This run uses the IHP SG13G2 PDK with a modified .lib file. The gates' delay, capacitance and power values were changed, so the results differ from those of the original IHP SG13G2. The other PDK files (.lef, .gds, wire RC) are unchanged.

<file path="config.mk">
export PLATFORM = ihp-sg13g2
export DESIGN_NAME = scoreboard_regfile
export DESIGN_NICKNAME = d
export VERILOG_FILES = /design/src/rtl/scoreboard_regfile_pkg.sv /design/src/rtl/scoreboard_regfile_pend.sv /design/src/rtl/scoreboard_regfile.sv
export SDC_FILE = /design/constraint.sdc
export NUM_CORES = 2
export LEC_CHECK = 0
export BUFFER_PORTS_ARGS = -buffer_cell sg13g2_buf_2
export CORE_ASPECT_RATIO = 0.7
export CORE_UTILIZATION = 30
export DETAILED_ROUTE_END_ITERATION = 8
export LIB_FILES = /design/modified/sg13g2_stdcell_typ_1p20V_25C.lib
export PLACE_DENSITY = 0.44
export SYNTH_ARGS = -nofsm -noshare
export SYNTH_HDL_FRONTEND = slang
export SYNTH_HIERARCHICAL = 1
export SYNTH_SLANG_ARGS = --single-unit
</file>
<file path="constraint.sdc">
create_clock -name clk -period 2.05 [get_ports clk]
set_input_delay 0.41 -clock clk [delete_from_list [all_inputs] [get_ports clk]]
set_output_delay 0.41 -clock clk [all_outputs]
set_load 0.05 [all_outputs]
</file>
<file path="src/rtl/scoreboard_regfile_pkg.sv">
// Shared definitions for the scoreboarded register file.
//   addr_width  : register-index width for a given register count
//   pend_width  : pending-counter width for a given in-flight limit
//   slice_lo    : low bit of port k inside a packed multi-port bus
//   PEND_CW     : pending-counter width for the default in-flight limit
//   pend_op_e   : per-cycle action applied to a pending counter
package scoreboard_regfile_pkg;

    localparam int unsigned PEND_MAXPEND_DFLT = 3;

    function automatic int unsigned addr_width(input int unsigned nregs);
        return $clog2(nregs);
    endfunction

    function automatic int unsigned pend_width(input int unsigned maxpend);
        return $clog2(maxpend + 1);
    endfunction

    function automatic int unsigned slice_lo(input int unsigned port, input int unsigned width);
        return port * width;
    endfunction

    localparam int unsigned PEND_CW = pend_width(PEND_MAXPEND_DFLT);

    typedef enum logic [1:0] {
        PC_HOLD = 2'b00,
        PC_INC  = 2'b01,
        PC_DEC  = 2'b10
    } pend_op_e;

endpackage

</file>
<file path="src/rtl/scoreboard_regfile_pend.sv">
// Saturating up/down counter tracking the in-flight writes to one register.
//   clk, rst   : clock, asynchronous active-low reset
//   inc, dec   : issue of a writer / writeback of a writer
//   cnt        : current number of in-flight writes
//   zero, full : cnt == 0 / cnt == MAXPEND
module pend_counter
    import scoreboard_regfile_pkg::*;
#(
    parameter int unsigned MAXPEND = PEND_MAXPEND_DFLT,
    parameter int unsigned CW      = PEND_CW
) (
    input  logic          clk,
    input  logic          rst,
    input  logic          inc,
    input  logic          dec,
    output logic [CW-1:0] cnt,
    output logic          zero,
    output logic          full
);

    logic [CW-1:0] cnt_d;
    logic [CW-1:0] cnt_q;
    pend_op_e      op;

    assign zero = (cnt_q == '0);
    assign full = (cnt_q == CW'(MAXPEND));
    assign cnt  = cnt_q;

    // A simultaneous issue and writeback cancel out, even at zero.
    always_comb begin
        op = PC_HOLD;
        if (inc && !dec && !full) begin
            op = PC_INC;
        end else if (dec && !inc && !zero) begin
            op = PC_DEC;
        end
    end

    always_comb begin
        cnt_d = cnt_q;
        unique case (op)
            PC_INC:  cnt_d = cnt_q + 1'b1;
            PC_DEC:  cnt_d = cnt_q - 1'b1;
            default: cnt_d = cnt_q;
        endcase
    end

    always_ff @(posedge clk or negedge rst) begin
        if (!rst) begin
            cnt_q <= '0;
        end else begin
            cnt_q <= cnt_d;
        end
    end

endmodule

</file>
<file path="src/rtl/scoreboard_regfile.sv">
// Register file with per-register pending-write scoreboard.
//   clk, rst              : clock, asynchronous active-low reset
//   rd_valid/rd_addr      : NRD read requests, packed addresses
//   rd_data/rd_busy       : packed read data, per-port "value not ready"
//   wb_en/wb_addr/wb_data : single writeback port (bypassed to reads)
//   iss_valid/iss_we/iss_rd : instruction issue request and destination
//   stall/iss_fire        : issue blocked / issue accepted this cycle
module scoreboard_regfile
    import scoreboard_regfile_pkg::*;
#(
    parameter int unsigned XLEN    = 32,
    parameter int unsigned NREGS   = 32,
    parameter int unsigned NRD     = 2,
    parameter int unsigned MAXPEND = 3,
    parameter bit          ZERO_R0 = 1'b1,
    localparam int unsigned AW     = addr_width(NREGS),
    localparam int unsigned CW     = pend_width(MAXPEND)
) (
    input  logic                clk,
    input  logic                rst,
    input  logic [NRD-1:0]      rd_valid,
    input  logic [NRD*AW-1:0]   rd_addr,
    output logic [NRD*XLEN-1:0] rd_data,
    output logic [NRD-1:0]      rd_busy,
    input  logic                wb_en,
    input  logic [AW-1:0]       wb_addr,
    input  logic [XLEN-1:0]     wb_data,
    input  logic                iss_valid,
    input  logic                iss_we,
    input  logic [AW-1:0]       iss_rd,
    output logic                stall,
    output logic                iss_fire
);

    logic [XLEN-1:0]  mem_d [NREGS];
    logic [XLEN-1:0]  mem_q [NREGS];
    logic [CW-1:0]    pend  [NREGS];
    logic [NREGS-1:0] pend_inc;
    logic [NREGS-1:0] pend_dec;
    logic [NREGS-1:0] pend_zero;
    logic [NREGS-1:0] pend_full;
    logic             wb_hit_iss;

    // Scoreboard: one counter per register; a hard-wired r0 never counts.
    for (genvar r = 0; r < NREGS; r++) begin : g_reg
        localparam bit HARD_ZERO = ZERO_R0 && (r == 0);

        assign pend_inc[r] = !HARD_ZERO && iss_fire && iss_we && (iss_rd == AW'(r));
        assign pend_dec[r] = !HARD_ZERO && wb_en && (wb_addr == AW'(r));

        pend_counter #(
            .MAXPEND (MAXPEND),
            .CW      (CW)
        ) u_pend (
            .clk  (clk),
            .rst  (rst),
            .inc  (pend_inc[r]),
            .dec  (pend_dec[r]),
            .cnt  (pend[r]),
            .zero (pend_zero[r]),
            .full (pend_full[r])
        );
    end

    always_comb begin
        for (int r = 0; r < NREGS; r++) begin
            mem_d[r] = mem_q[r];
        end
        if (wb_en && !(ZERO_R0 && (wb_addr == '0))) begin
            mem_d[wb_addr] = wb_data;
        end
    end

    always_ff @(posedge clk or negedge rst) begin
        if (!rst) begin
            for (int r = 0; r < NREGS; r++) begin
                mem_q[r] <= '0;
            end
        end else begin
            for (int r = 0; r < NREGS; r++) begin
                mem_q[r] <= mem_d[r];
            end
        end
    end

    // Read ports. A register with exactly one writer outstanding is ready
    // in the cycle that writer retires, since the value is bypassed.
    // Outputs are forced quiet while reset is held, independent of inputs.
    for (genvar k = 0; k < NRD; k++) begin : g_rd
        logic [AW-1:0] rd_a;
        logic          rd_r0;
        logic          wb_hit;

        assign rd_a   = rd_addr[slice_lo(k, AW) +: AW];
        assign rd_r0  = ZERO_R0 && (rd_a == '0);
        assign wb_hit = wb_en && (wb_addr == rd_a);

        assign rd_data[slice_lo(k, XLEN) +: XLEN] =
            (!rst || rd_r0) ? '0 : (wb_hit ? wb_data : mem_q[rd_a]);

        assign rd_busy[k] = rst && rd_valid[k] && !rd_r0 && !pend_zero[rd_a]
                            && ((pend[rd_a] != CW'(1)) || !wb_hit);
    end

    // A full destination may still accept a new writer when one retires
    // in the same cycle; the counter then holds at MAXPEND.
    assign wb_hit_iss = wb_en && (wb_addr == iss_rd);
    assign stall      = rst && iss_valid
                        && ((|rd_busy) || (iss_we && pend_full[iss_rd] && !wb_hit_iss));
    assign iss_fire   = rst && iss_valid && !stall;

endmodule

</file>
<file path="ihp-sg13g2_excerpts/config.mk">
# Excerpt of ihp-sg13g2/config.mk
# The design's config.mk overrides what is set with ?=.
export DONT_USE_CELLS += \
sg13g2_lgcp_1 \
sg13g2_sighold \
sg13g2_slgcp_1 \
sg13g2_dfrbp_2
export CORE_MARGIN ?= 17.5
export PLACE_DENSITY ?= 0.65
export MIN_ROUTING_LAYER    ?= Metal2
export MAX_ROUTING_LAYER    ?= Metal5
</file>
<file path="ihp-sg13g2_excerpts/tech.lef">
# Excerpt of ihp-sg13g2/lef/sg13g2_tech.lef
LAYER Metal1
  TYPE ROUTING ;
  DIRECTION HORIZONTAL ;
  PITCH 0.42 ;
  WIDTH 0.16 ;
END Metal1
LAYER Metal2
  TYPE ROUTING ;
  DIRECTION VERTICAL ;
  PITCH 0.48 ;
  WIDTH 0.20 ;
END Metal2
LAYER Metal3
  TYPE ROUTING ;
  DIRECTION HORIZONTAL ;
  PITCH 0.42 ;
  WIDTH 0.20 ;
END Metal3
LAYER Metal4
  TYPE ROUTING ;
  DIRECTION VERTICAL ;
  PITCH 0.48 ;
  WIDTH 0.20 ;
END Metal4
LAYER Metal5
  TYPE ROUTING ;
  DIRECTION HORIZONTAL ;
  PITCH 0.42 ;
  WIDTH 0.20 ;
END Metal5
# Excerpt of ihp-sg13g2/lef/sg13g2_stdcell.lef
SITE CoreSite
  CLASS CORE ;
  SIZE 0.48 BY 3.78 ;
END CoreSite
</file>
<file path="ihp-sg13g2_excerpts/setRC.tcl">
# Excerpt of ihp-sg13g2/setRC.tcl
# Resistance in kohm and capacitance in pF, per um of wire. Final timing uses extracted values instead.
set_layer_rc -layer Metal2 -resistance 2.53519E-03 -capacitance 1.69121E-04
set_layer_rc -layer Metal3 -resistance 1.54329E-03 -capacitance 1.82832E-04
set_layer_rc -layer Metal4 -resistance 6.31424E-04 -capacitance 1.66454E-04
set_layer_rc -layer Metal5 -resistance 6.84051E-04 -capacitance 8.57431E-05
set_wire_rc -signal -resistance 2.07259E-03 -capacitance 1.73072E-04
set_wire_rc -clock -resistance 2.48603E-03 -capacitance 1.44812E-04
</file>
<file path="ihp-sg13g2_excerpts/modified/cells.lib">
/* modified .lib (not the original values) */
/* Excerpt of the modified library that the flow read. It holds, for a selection of cell families,
   the type with the most instances after synthesis. It also covers part of the worst setup path
   after layout. Delay tables are given for some arcs of that path, cut to the rows and columns near
   its slews and loads. Where several tables fit an arc's edges, the slowest sets its delay; tables
   that set no delay on this path are left out. Further tables are examples, with their first few
   index points only. Everything else is left out. */
/* /design/modified/sg13g2_stdcell_typ_1p20V_25C.lib (modified) */
library (sg13g2_stdcell_typ_1p20V_25C) {
  delay_model : table_lookup;
  capacitive_load_unit (1,pf);
  leakage_power_unit : "1pW";
  time_unit : "1ns";
  voltage_unit : "1V";
  input_threshold_pct_fall : 50;
  input_threshold_pct_rise : 50;
  nom_voltage : 1.2;
  output_threshold_pct_fall : 50;
  output_threshold_pct_rise : 50;
  slew_lower_threshold_pct_fall : 20;
  slew_lower_threshold_pct_rise : 20;
  slew_upper_threshold_pct_fall : 80;
  slew_upper_threshold_pct_rise : 80;
  power_lut_template (POWER_7x7ds1) {
    variable_1 : input_transition_time;
    variable_2 : total_output_net_capacitance;
  }
  lu_table_template (TIMING_DELAY_7x7ds1) {
    variable_1 : input_net_transition;
    variable_2 : total_output_net_capacitance;
  }
  power_lut_template (passive_POWER_7x1ds1) {
    variable_1 : input_transition_time;
  }
  cell (sg13g2_a21oi_1) {
    area : 9.072;
    cell_leakage_power : 141.951;
    pin (Y) {
      direction : "output";
      function : "!((A1*A2)+B1)";
    }
    pin (A1) {
      direction : "input";
      capacitance : 0.00232072;
    }
    pin (A2) {
      direction : "input";
      capacitance : 0.00234811;
    }
    pin (B1) {
      direction : "input";
      capacitance : 0.00221628;
    }
  }
  cell (sg13g2_a221oi_1) {
    area : 14.5152;
    pin (Y) {
      direction : "output";
      function : "!((A1*A2)+(B1*B2)+C1)";
      timing () {
        related_pin : "C1";
        timing_sense : negative_unate;
        timing_type : combinational;
        when : "(!A1 * !A2 * B1 * !B2)";
        cell_fall (TIMING_DELAY_7x7ds1) {
          index_1 ("0.0186, 0.0966");
          index_2 ("0.001, 0.0234");
          values ( \
            "0.0239078, 0.0728261", \
            "0.0477339, 0.11708" \
          );
        }
      }
    }
    pin (A1) {
      direction : "input";
      capacitance : 0.00228424;
    }
    pin (A2) {
      direction : "input";
      capacitance : 0.0023119;
    }
    pin (B1) {
      direction : "input";
      capacitance : 0.00225189;
    }
    pin (B2) {
      direction : "input";
      capacitance : 0.00232585;
    }
    pin (C1) {
      direction : "input";
      capacitance : 0.00219904;
    }
  }
  cell (sg13g2_and2_1) {
    area : 9.072;
    cell_leakage_power : 127.977;
    pin (X) {
      direction : "output";
      function : "(A*B)";
      timing () {
        related_pin : "A";
        timing_sense : positive_unate;
        timing_type : combinational;
        cell_rise (TIMING_DELAY_7x7ds1) {
          index_1 ("0.0186, 0.0966");
          index_2 ("0.001, 0.0234, 0.039");
          values ( \
            "0.053038, 0.108066, 0.143028", \
            "0.0787898, 0.134596, 0.169498" \
          );
        }
      }
    }
    pin (A) {
      direction : "input";
      capacitance : 0.0020849;
    }
    pin (B) {
      direction : "input";
      capacitance : 0.00207962;
    }
  }
  cell (sg13g2_buf_1) {
    area : 7.2576;
    cell_leakage_power : 73.9124;
    pin (X) {
      direction : "output";
      function : "A";
      internal_power () {
        related_pin : "A";
        rise_power (POWER_7x7ds1) {
          index_1 ("0.0186, 0.0966");
          index_2 ("0.001, 0.0234, 0.039");
          values ( \
            "0.00388581, 0.00416461, 0.00415745", \
            "0.00370127, 0.00392979, 0.00398202" \
          );
        }
      }
    }
    pin (A) {
      direction : "input";
      capacitance : 0.00233129;
    }
  }
  cell (sg13g2_buf_16) {
    area : 45.36;
    pin (X) {
      direction : "output";
      function : "A";
      timing () {
        related_pin : "A";
        timing_sense : positive_unate;
        timing_type : combinational;
        cell_fall (TIMING_DELAY_7x7ds1) {
          index_1 ("0.0186, 0.0966, 0.174");
          index_2 ("0.001, 0.3744");
          values ( \
            "0.0574418, 0.1179", \
            "0.0911429, 0.152778", \
            "0.113519, 0.177012" \
          );
        }
      }
    }
    pin (A) {
      direction : "input";
      capacitance : 0.0175614;
    }
  }
  cell (sg13g2_dfrbpq_1) {
    area : 48.9888;
    cell_leakage_power : 556.462;
    pin (Q) {
      direction : "output";
      function : "IQ";
      timing () {
        related_pin : "CLK";
        timing_sense : non_unate;
        timing_type : rising_edge;
        cell_rise (TIMING_DELAY_7x7ds1) {
          index_1 ("0.0186, 0.0966");
          index_2 ("0.001, 0.0234, 0.039");
          values ( \
            "0.161001, 0.228203, 0.272818", \
            "0.199699, 0.267493, 0.312228" \
          );
        }
      }
    }
    pin (CLK) {
      direction : "input";
      capacitance : 0.00235423;
      internal_power () {
        rise_power (passive_POWER_7x1ds1) {
          index_1 ("0.0186, 0.0966");
          values ( \
            "0.00762229, 0.00735574" \
          );
        }
      }
    }
    pin (D) {
      direction : "input";
      capacitance : 0.00120668;
    }
    pin (RESET_B) {
      direction : "input";
      capacitance : 0.00432366;
    }
    ff (IQ,IQN) {
      clear : "RESET_B'";
      clocked_on : "CLK";
      next_state : "D";
    }
  }
  cell (sg13g2_inv_1) {
    area : 5.4432;
    cell_leakage_power : 54.1828;
    pin (Y) {
      direction : "output";
      function : "!(A)";
      timing () {
        related_pin : "A";
        timing_sense : negative_unate;
        timing_type : combinational;
        cell_rise (TIMING_DELAY_7x7ds1) {
          index_1 ("0.0186, 0.0966, 0.174");
          index_2 ("0.001, 0.0234, 0.039");
          values ( \
            "0.0154235, 0.0636727, 0.0961028", \
            "0.0298751, 0.0955342, 0.129256", \
            "0.0370945, 0.120773, 0.158428" \
          );
        }
      }
    }
    pin (A) {
      direction : "input";
      capacitance : 0.0025807;
    }
  }
  cell (sg13g2_mux2_1) {
    area : 18.144;
    cell_leakage_power : 288.217;
    pin (X) {
      direction : "output";
      function : "(!S*A0)+(S*A1)";
      timing () {
        related_pin : "A0";
        timing_sense : positive_unate;
        timing_type : combinational;
        cell_rise (TIMING_DELAY_7x7ds1) {
          index_1 ("0.0186, 0.0966, 0.174");
          index_2 ("0.001, 0.0234");
          values ( \
            "0.0544337, 0.103091", \
            "0.0789026, 0.127789", \
            "0.0955535, 0.145055" \
          );
        }
      }
      internal_power () {
        related_pin : "S";
        rise_power (POWER_7x7ds1) {
          index_1 ("0.0186, 0.0966");
          index_2 ("0.001, 0.0234");
          values ( \
            "0.00689835, 0.0071876", \
            "0.00682893, 0.00710351" \
          );
        }
      }
    }
    pin (A0) {
      direction : "input";
      capacitance : 0.00311422;
    }
    pin (A1) {
      direction : "input";
      capacitance : 0.00323076;
    }
    pin (S) {
      direction : "input";
      capacitance : 0.00565635;
    }
  }
  cell (sg13g2_nand2_1) {
    area : 7.2576;
    cell_leakage_power : 107.244;
    pin (Y) {
      direction : "output";
      function : "!(A*B)";
    }
    pin (A) {
      direction : "input";
      capacitance : 0.00268391;
    }
    pin (B) {
      direction : "input";
      capacitance : 0.00276965;
    }
  }
  cell (sg13g2_nand2b_1) {
    area : 9.072;
    pin (Y) {
      direction : "output";
      function : "!(!A_N*B)";
      timing () {
        related_pin : "A_N";
        timing_sense : positive_unate;
        timing_type : combinational;
        cell_rise (TIMING_DELAY_7x7ds1) {
          index_1 ("0.0186, 0.0966, 0.174, 0.3294");
          index_2 ("0.001, 0.0234");
          values ( \
            "0.0427137, 0.0964017", \
            "0.0700617, 0.124218", \
            "0.0873095, 0.141961", \
            "0.111613, 0.168101" \
          );
        }
      }
    }
    pin (A_N) {
      direction : "input";
      capacitance : 0.00208523;
    }
    pin (B) {
      direction : "input";
      capacitance : 0.00281359;
    }
  }
  cell (sg13g2_nor2_1) {
    area : 7.2576;
    cell_leakage_power : 67.168;
    pin (Y) {
      direction : "output";
      function : "!(A+B)";
    }
    pin (A) {
      direction : "input";
      capacitance : 0.00240214;
    }
    pin (B) {
      direction : "input";
      capacitance : 0.00230606;
    }
  }
  cell (sg13g2_nor2b_2) {
    area : 12.7008;
    pin (Y) {
      direction : "output";
      function : "!(A+!B_N)";
      timing () {
        related_pin : "B_N";
        timing_sense : positive_unate;
        timing_type : combinational;
        cell_rise (TIMING_DELAY_7x7ds1) {
          index_1 ("0.0966, 0.174, 0.3294");
          index_2 ("0.001, 0.0468");
          values ( \
            "0.124745, 0.269776", \
            "0.151758, 0.297638", \
            "0.191419, 0.339009" \
          );
        }
      }
    }
    pin (A) {
      direction : "input";
      capacitance : 0.0044806;
    }
    pin (B_N) {
      direction : "input";
      capacitance : 0.00211757;
    }
  }
  cell (sg13g2_o21ai_1) {
    area : 9.072;
    cell_leakage_power : 149.435;
    pin (Y) {
      direction : "output";
      function : "!((A1+A2)*B1)";
      timing () {
        related_pin : "A1";
        timing_sense : negative_unate;
        timing_type : combinational;
        cell_rise (TIMING_DELAY_7x7ds1) {
          index_1 ("0.0186, 0.0966, 0.174");
          index_2 ("0.001, 0.0234, 0.039");
          values ( \
            "0.0454522, 0.152066, 0.225069", \
            "0.0648368, 0.174102, 0.247297", \
            "0.0774411, 0.19296, 0.266423" \
          );
        }
      }
    }
    pin (A1) {
      direction : "input";
      capacitance : 0.00310183;
    }
    pin (A2) {
      direction : "input";
      capacitance : 0.00307335;
    }
    pin (B1) {
      direction : "input";
      capacitance : 0.00295286;
    }
  }
  cell (sg13g2_or2_1) {
    area : 9.072;
    cell_leakage_power : 78.1286;
    pin (X) {
      direction : "output";
      function : "(A+B)";
      timing () {
        related_pin : "A";
        timing_sense : positive_unate;
        timing_type : combinational;
        cell_fall (TIMING_DELAY_7x7ds1) {
          index_1 ("0.0186, 0.0966");
          index_2 ("0.001, 0.0234");
          values ( \
            "0.0686189, 0.116458", \
            "0.0903451, 0.138793" \
          );
        }
      }
    }
    pin (A) {
      direction : "input";
      capacitance : 0.00254281;
    }
    pin (B) {
      direction : "input";
      capacitance : 0.00236603;
    }
  }
  cell (sg13g2_tielo) {
    area : 7.2576;
    cell_leakage_power : 37.0227;
    pin (L_LO) {
      direction : "output";
      function : "0";
    }
  }
  cell (sg13g2_xor2_1) {
    area : 14.5152;
    cell_leakage_power : 216.236;
    pin (X) {
      direction : "output";
      function : "(A^B)";
      timing () {
        related_pin : "A";
        timing_sense : non_unate;
        timing_type : combinational;
        cell_rise (TIMING_DELAY_7x7ds1) {
          index_1 ("0.0186, 0.0966");
          index_2 ("0.001, 0.0234, 0.039");
          values ( \
            "0.0522663, 0.169694, 0.250119", \
            "0.0777322, 0.199153, 0.27984" \
          );
        }
      }
    }
    pin (A) {
      direction : "input";
      capacitance : 0.00448131;
    }
    pin (B) {
      direction : "input";
      capacitance : 0.00400578;
    }
  }
}
</file>
Results with the modified .lib:
# --- After elaboration in Yosys (flattened, before gate mapping) ---
# Cells that the tools add are included.
totals:
  ff_bits: 1086
  latchBits: 0
  ramBits: 0
  romBits: 0
  input_bits: 59
  output_inout_bits: 68
  word_cells: 823
  n_memories: 0
classes:
  n_addsub: 62
  n_mul: 0
  n_div: 0
  magnitude_cmp: 7
  n_eq_ne: 160
  shift: 0
  mux: 118
  n_bitwise: 3
  n_reduce_logical: 410
ops:
  columns: ["op", "count"]
  rows:
  - ["1024-bit bitwise mux", 1]
  - ["32-bit binary-select mux with 5-bit select", 2]
  - ["32-bit two-way mux", 9]
  - ["1-bit logical AND", 205]
  - ["32-bit demux with 5-bit select", 1]
  - ["5-bit equality test, second input constant", 32]
  - ["1-bit zero test", 134]
  - ["2-bit two-way mux", 66]
  - ["2-bit equality test, second input constant", 62]
  - ["2-bit case mux with 2 select lines", 31]
  - ["5-bit by 4-bit equality test with 1-bit output, second input constant", 16]
  - ["2-bit by 1-bit adder with 2-bit output, second input constant", 31]
  - ["2-bit by 1-bit equality test with 1-bit output, second input constant", 31]
  - ["2-bit zero test", 31]
  - ["2-bit nonzero test", 31]
  - ["2-bit by 1-bit subtractor with 2-bit output, second input constant", 31]
  - ["5-bit by 3-bit equality test with 1-bit output, second input constant", 8]
  - ["2-bit binary-select mux with 5-bit select", 2]
  - ["5-bit by 2-bit equality test with 1-bit output, second input constant", 4]
  - ["6-bit greater-or-equal comparator, second input constant", 3]
  - ["5-bit by 6-bit < comparator with 1-bit output, second input constant", 3]
  - ["5-bit NOT with 6-bit output", 3]
  - ["1-bit binary-select mux with 5-bit select", 3]
  - ["5-bit equality test", 3]
  - ["7 further kinds", 17]

# --- Logic depth before layout (Yosys ltp) ---
depth:
  word_depth: 21
  depth_mapped: 15
  ltp_nobuf: 11

# --- Cells and area by module ---
# Netlist, hierarchy kept.
modules_own_cells:
  columns: ["module", "n_inst", "cells_per_inst", "area_each_um2", "seq_area_each_um2"]
  rows:
  - ["scoreboard_regfile", 1, 4023, 102606.6, 48596.9]
  - ["pend_counter", 32, 13, 205.0, 98.0]

# --- Worst setup path before layout ---
# No wires, ideal clock.
synth_path:
  path_kind: "input-to-output"
  from: "input port rd_addr[2]"
  to: "output port rd_data[1]"
  arrival_time_ns: 1.806
  required_ns: 1.640
  setup_slack_ns: -0.166
  cell_stages: 10
  n_path_buf: 5
  path_cell_list: "buf_8 -> buf_8 -> buf_8 -> buf_8 -> buf_2 -> mux4_1 -> mux4_1 -> and2_1 -> nor3_1 -> nor3_1"
synth_via:
  elab_chain_len: 6
  word_cells_on_any_way: 10
  classes_between: "eq/ne (1); mux (5); bitwise (1); reduce/logical (3)"
synth_rtl:
  columns: ["element", "line_no", "source"]
  rows:
  - ["start: declaration", "scoreboard_regfile.sv:22", "input logic [NRD*AW-1:0] rd_addr,"]
  - ["5-bit NOT with 6-bit output (implied by the code)", "scoreboard_regfile.sv:99", "(!rst || rd_r0) ? '0 : (wb_hit ? wb_data : mem_q[rd_a]);"]
  - ["32-bit binary-select mux with 5-bit select", "scoreboard_regfile.sv:99", null]
  - ["32-bit two-way mux (implied by the code) (2 in series)", "scoreboard_regfile.sv:99", null]
  - ["32-bit two-way mux", "scoreboard_regfile.sv:99", null]
  - ["32-bit two-way mux (*)", "scoreboard_regfile.sv:99", null]
  - ["end: declaration", "scoreboard_regfile.sv:23", "output logic [NRD*XLEN-1:0] rd_data,"]
# Every way passes the cells marked *; elsewhere a longest branch is shown, timed or not. The select of a mux whose other input is x is not followed.

# --- Worst setup path in the final report ---
layout_path:
  from: "input port rd_addr[1]"
  to: "output port iss_fire"
layout_via:
  elab_chain_len: 12
  word_cells_on_any_way: 22
  classes_between: "eq/ne (2); mux (5); bitwise (1); reduce/logical (14)"
layout_rtl:
  columns: ["element", "line_no", "source"]
  rows:
  - ["5-bit NOT with 6-bit output (implied by the code)", "scoreboard_regfile.sv:102", "&& ((pend[rd_a] != CW'(1)) || !wb_hit);"]
  - ["2-bit binary-select mux with 5-bit select", "scoreboard_regfile.sv:102", null]
  - ["2-bit two-way mux (implied by the code) (2 in series)", "scoreboard_regfile.sv:102", null]
  - ["2-bit by 1-bit != test with 1-bit output", "scoreboard_regfile.sv:102", null]
  - ["1-bit logical OR", "scoreboard_regfile.sv:102", null]
  - ["1-bit logical AND (*)", "scoreboard_regfile.sv:102", null]
  - ["2-bit OR reduction (*)", "scoreboard_regfile.sv:109", "&& ((|rd_busy) || (iss_we && pend_full[iss_rd] && !wb_hit_iss));"]
  - ["1-bit logical OR (*)", "scoreboard_regfile.sv:109", null]
  - ["1-bit logical AND (*)", "scoreboard_regfile.sv:109", null]
  - ["1-bit zero test (*)", "scoreboard_regfile.sv:110", "assign iss_fire = rst && iss_valid && !stall;"]
  - ["1-bit logical AND (*)", "scoreboard_regfile.sv:110", null]
  - ["end: declaration", "scoreboard_regfile.sv:32", "output logic iss_fire"]
# Marks and branches as above.

# --- Use of the excerpt's cells after synthesis ---
synth_cell_usage:
  columns: ["lib_cell", "count", "area_um2"]
  rows:
  - ["mux2_1", 1112, 20176.1]
  - ["dfrbpq_1", 1056, 51732.2]
  - ["buf_1", 217, 1574.9]
  - ["nor2_1", 145, 1052.4]
  - ["a21oi_1", 133, 1206.6]
  - ["nand2_1", 108, 783.8]
  - ["o21ai_1", 96, 870.9]
  - ["inv_1", 73, 397.4]
  - ["and2_1", 67, 607.8]
  - ["a221oi_1", 57, 827.4]
  - ["nand2b_1", 49, 444.5]
  - ["or2_1", 38, 344.7]
  - ["xor2_1", 8, 116.1]
  - ["nor2b_2", 1, 12.7]
  - ["tielo", 1, 7.3]
  - ["types not in the excerpt (20)", 1278, 29011.5]
  - ["total", 4439, 109166.2]

# --- Slew, load and delay along the final worst setup path ---
# Extracted parasitics: loads include the wires, and delays are computed at the effective capacitance, not at the whole load.
layout_path_start:
  path_kind: "input-to-output"
  port_arrival_ns: 0.4100
layout_arcs:
  columns: ["lib_cell", "pins", "edge_in_out", "input_wire_delay_ns", "in_slew_ns", "load_cap_pF", "cell_delay_ns"]
  rows:
  - ["buf_16", "A -> X", "fall -> fall", 0.0003, 0.0006, 0.0499, 0.0569]
  - ["buf_16", "A -> X", "fall -> fall", 0.0030, 0.0223, 0.0596, 0.0682]
  - ["buf_8", "A -> X", "fall -> fall", 0.0021, 0.0242, 0.0076, 0.0619]
  - ["or2_1", "A -> X", "fall -> fall", 0.0000, 0.0170, 0.0109, 0.0894]
  - ["nor4_2", "A -> Y", "fall -> rise", 0.0001, 0.0367, 0.0227, 0.2645]
  - ["nand2b_1", "A_N -> Y", "rise -> rise", 0.0009, 0.2600, 0.0202, 0.1483]
  - ["nand2b_1", "A_N -> Y", "rise -> rise", 0.0003, 0.0792, 0.0105, 0.0869]
  - ["a221oi_1", "C1 -> Y", "rise -> fall", 0.0002, 0.0462, 0.0129, 0.0620]
  - ["buf_8", "A -> X", "fall -> fall", 0.0002, 0.1176, 0.0160, 0.1022]
  - ["nor4_2", "A -> Y", "fall -> rise", 0.0003, 0.0229, 0.0116, 0.1885]
  - ["nor2b_2", "B_N -> Y", "rise -> rise", 0.0003, 0.1724, 0.0103, 0.1809]
  - ["buf_8", "A -> X", "rise -> rise", 0.0001, 0.0703, 0.0532, 0.0919]
layout_capture:
  arrival_time_ns: 1.8203
  required_ns: 1.6400
  setup_slack_ns: -0.1803

Results with the modified .lib:
==> results.yml <==
worst_setup_path:
  endpoint_kind: "primary output"
  critPathMaxFanout: 4
  path_cells: "buf_16 > buf_16 > buf_8 > or2_1 > nor4_2 > nand2b_1 > nand2b_1 > a221oi_1 > buf_8 > nor4_2 > nor2b_2 > buf_8"
  slowest_delay_ns: 0.26
  path_class: "primary input to primary output"
  reg2reg_slack_ns: 0.22
  worstPathArrival_ns: 1.82
  slowest_stage: "nor4_2"
  r2r_end: "g_reg[14].u_pend/cnt[1]"
  cp_num_buf_inv: 5
  crit_top_cell: "buf_8"
  startpoint: "rd_addr[1]"
  crit_cells: 12
  ff2ff_path_depth: 16
  cp.required_ns: 1.64
  path_delay_family: "simple AND/OR/NAND/NOR gates"
  r2r-start: "g_reg[7].u_pend/cnt[0]"
  start_kind: "primary input"
  cp-endpoint: "iss_fire"
logic_synthesis:
  yosys_warnings: 35
  seq_area_frac_synth_pct: 47.4
  synth_area_per_cell_um2: 24.6
  syn_area_mm2: 0.109
  ys_top_cells_by_area: "dfrbpq_1 47%, mux4_1 19%, mux2_1 18%, buf_2 1.6%, buf_1 1.4%"
  synth_top_area_share_pct: 47.4
  ys_ff_latch: 1056
  synth_cell_types: 35
  synth_top_area_cell: "dfrbpq_1"
  synthCells: 4439
clock_tree:
  cts_hold_buf: 0
  clkTransAtPathRegs_ns: 0.02
  clk_latency_ns: 0.40
  cts_tree: "done"
  numCtsBuffers: 181
  cts_sinks: 1056
  cts_root_buffer: "buf_16"
  h-tree-depth: 5
  cts_buffer_depth: 4
global_route:
  overflow: 0
  antenna_found_initial: 2
  grt_pass1_vias: 45610
  grt_pass1_wl_um: 444000
  grt_max_degree: 17
  gr-usage-all-layers_pct: 10.0
floorplanning:
  row_count: 133
  die_x_um: 756
  die_area_mm2: 0.408
  n_tap_cell: 0
  io_pins: 127
  initial_core_util_pct: 30.1
  die_y_um: 540
  core_mm2: 0.362
timing:
  drv_slew: 0
  fin_skew_ns: 0.0117
  min_period_ns: 2.23
  rsz0062_at_grt: "yes"
  hold_violations: 0
  whs_ns: 0.231
  worst_pin_slew_ns: 0.450
  max_freq_mhz: 448
  setup_slack_ns: -0.180
  slew_headroom_pct: 82.0
  fin_tns_setup_ns: -2.83
  drv_fanout: 1
  setup_violations: 49
  fin_crit_sh_pct: 109
place:
  port_buffers: 126
  dp_hpwl_um: 247000
  place.gp.congestion: 0.467
  placed_area_mm2: 0.119
route:
  routed_wl_um: 326000
  first_pass_iters: 5
  final_antenna_net_count: 0
  vias: 41368
  routedWlPerCell_um: 58.4
  viasPerCell: 7.42
  post-route-drc-count: 0
  drtIter0Drc: 2049
layout:
  nets: 5633
  insertedDiodeCount: 0
  stdcell_area_mm2: 0.136
  area_growth_pct: 25.0
  num-fill-cells: 21358
  drive_gt1_share_pct: 26.7
power_and_ir_drop:
  powerDensity_mw_per_mm2: 360
  leakage_uw: 10.4
  ir_drop_v: 0.0181
  power.total_uw: 49100
run_status:
  status: "complete, but fails checks"
  violations: "fanout limit, setup timing"
hold_path:
  min_from: "wb_data[3]"
  min_path_type: "primary input to flip-flop"
run:
  drv_cap: 0
-- cell usage in the layout (no fill, tap or decap), types with 7 or more instances in the layout --
master	netlist	layout
nand2_2	0	18
nor2b_1	84	57
nand2_1	108	90
nor2b_2	1	28
a22oi_1	68	68
nor2_2	32	75
a221oi_1	57	57
nand3_1	30	30
buf_16	0	313
nor3_1	115	11
buf_4	72	129
buf_2	196	252
a21oi_1	133	89
nand2b_2	64	65
dfrbpq_2	0	90
nand2b_1	49	48
dfrbpq_1	1056	966
or2_1	38	38
inv_1	73	63
buf_8	29	335
nor3_2	0	104
and2_1	67	66
xnor2_1	7	7
inv_2	2	9
mux2_2	0	15
buf_1	217	619
nor2_1	145	102
xor2_1	8	8
o21ai_1	96	96
mux4_1	548	548
mux2_1	1112	1097
or4_1	7	7
a21oi_2	0	44
-- state kept, by name, summed over array words and instances, names as in the netlist --
name,cells
mem_q,992
g.u_pend/cnt,64
-- per-stage QoR --
| step | util (%) | setup WS (ns) | cells |
|---|---|---|---|
| floorplan | - | 0.0228 | 4442 |
| global placement | 32.9 | -0.472 | 5241 |
| detailed placement | 32.9 | -0.633 | 5242 |
| CTS | 36.9 | -0.258 | 5521 |
| global route | 37.7 | -0.396 | 5576 |
| finish | 37.7 | -0.180 | 5576 |
-- timing repair --
item	4_1_cts	5_1_grt
endpoints found under the setup margin	68	68
pin swaps	128	167
setup buffers	117	90
resized for setup	695	301
-- cells by family after synthesis --
family	share of synthesized area, %
DFF	47.4
AOI/OAI and AO/OA	3.35
other	0.00665
and+or+nand+nor	6.42
buffers and inverters	5.03
muxes	37.6
xor gates and xnor gates	0.199
-- area by class of cell --
cell class	count	area, µm²	share of cell area [%]
inverter	75	455	0.334
clock buffer	185	8390	6.15
timing repair buffer	1463	22400	16.4
tie	4	29.0	0.0213
multi-input combinational	2793	53300	39.1
sequential	1056	51900	38.0
-- synthesized netlist by cell type --
cell type / instances
mux2_1: 1112
dfrbpq_1: 1056
mux4_1: 548
buf_1: 217
buf_2: 196
nor2_1: 145
a21oi_1: 133
nor3_1: 115
nand2_1: 108
o21ai_1: 96
nor2b_1: 84
inv_1: 73
buf_4: 72
a22oi_1: 68
and2_1: 67
nand2b_2: 64
a221oi_1: 57
nand2b_1: 49
or2_1: 38
nor2_2: 32
nand3_1: 30
buf_8: 29
xor2_1: 8
or4_1: 7
xnor2_1: 7
nand3b_1: 6
nand4_1: 6
nor4_1: 4
nor4_2: 3
and3_1: 2
and3_2: 2
inv_2: 2
a21o_1: 1
nor2b_2: 1
tielo: 1
-- routing by layer --
metal   track usage [%]  wire length (µm)  vias to the layer above
Metal5           0.0123               129                        -
Metal3             18.5            165000                      578
Metal1                -                 -                    20320
Metal2             21.7            155000                    20464
Metal4            0.135              5010                        6
-- worst reg2reg max path, stage delays in order, from the launching register on --
cell	delay, ns
dfrbpq_2	0.20
nor2_2	0.09
buf_2	0.09
mux2_1	0.07
nor3_2	0.03
nor4_2	0.17
a221oi_1	0.15
buf_8	0.10
buf_1	0.07
buf_8	0.07
buf_8	0.06
or4_1	0.17
buf_8	0.10
nor2_2	0.08
nand2b_2	0.10
a21oi_1	0.06
a21oi_1	0.08
-- worst min-delay path by stage --
stage	to	slack [ns]	cells after the start
floorplan	mem_q[990]	0.28	1
global placement	mem_q[227]	0.29	1
detailed placement	mem_q[963]	0.29	1
CTS	mem_q[163]	0.06	2
global route	mem_q[208]	0.03	2
finish	mem_q[163]	0.23	2
-- power by group --
part           internal (µW)  switching [µW]
sequential             22800            2130
combinational           4570            4050
clock                   8930            6640
(Power assumes the default switching activity.)
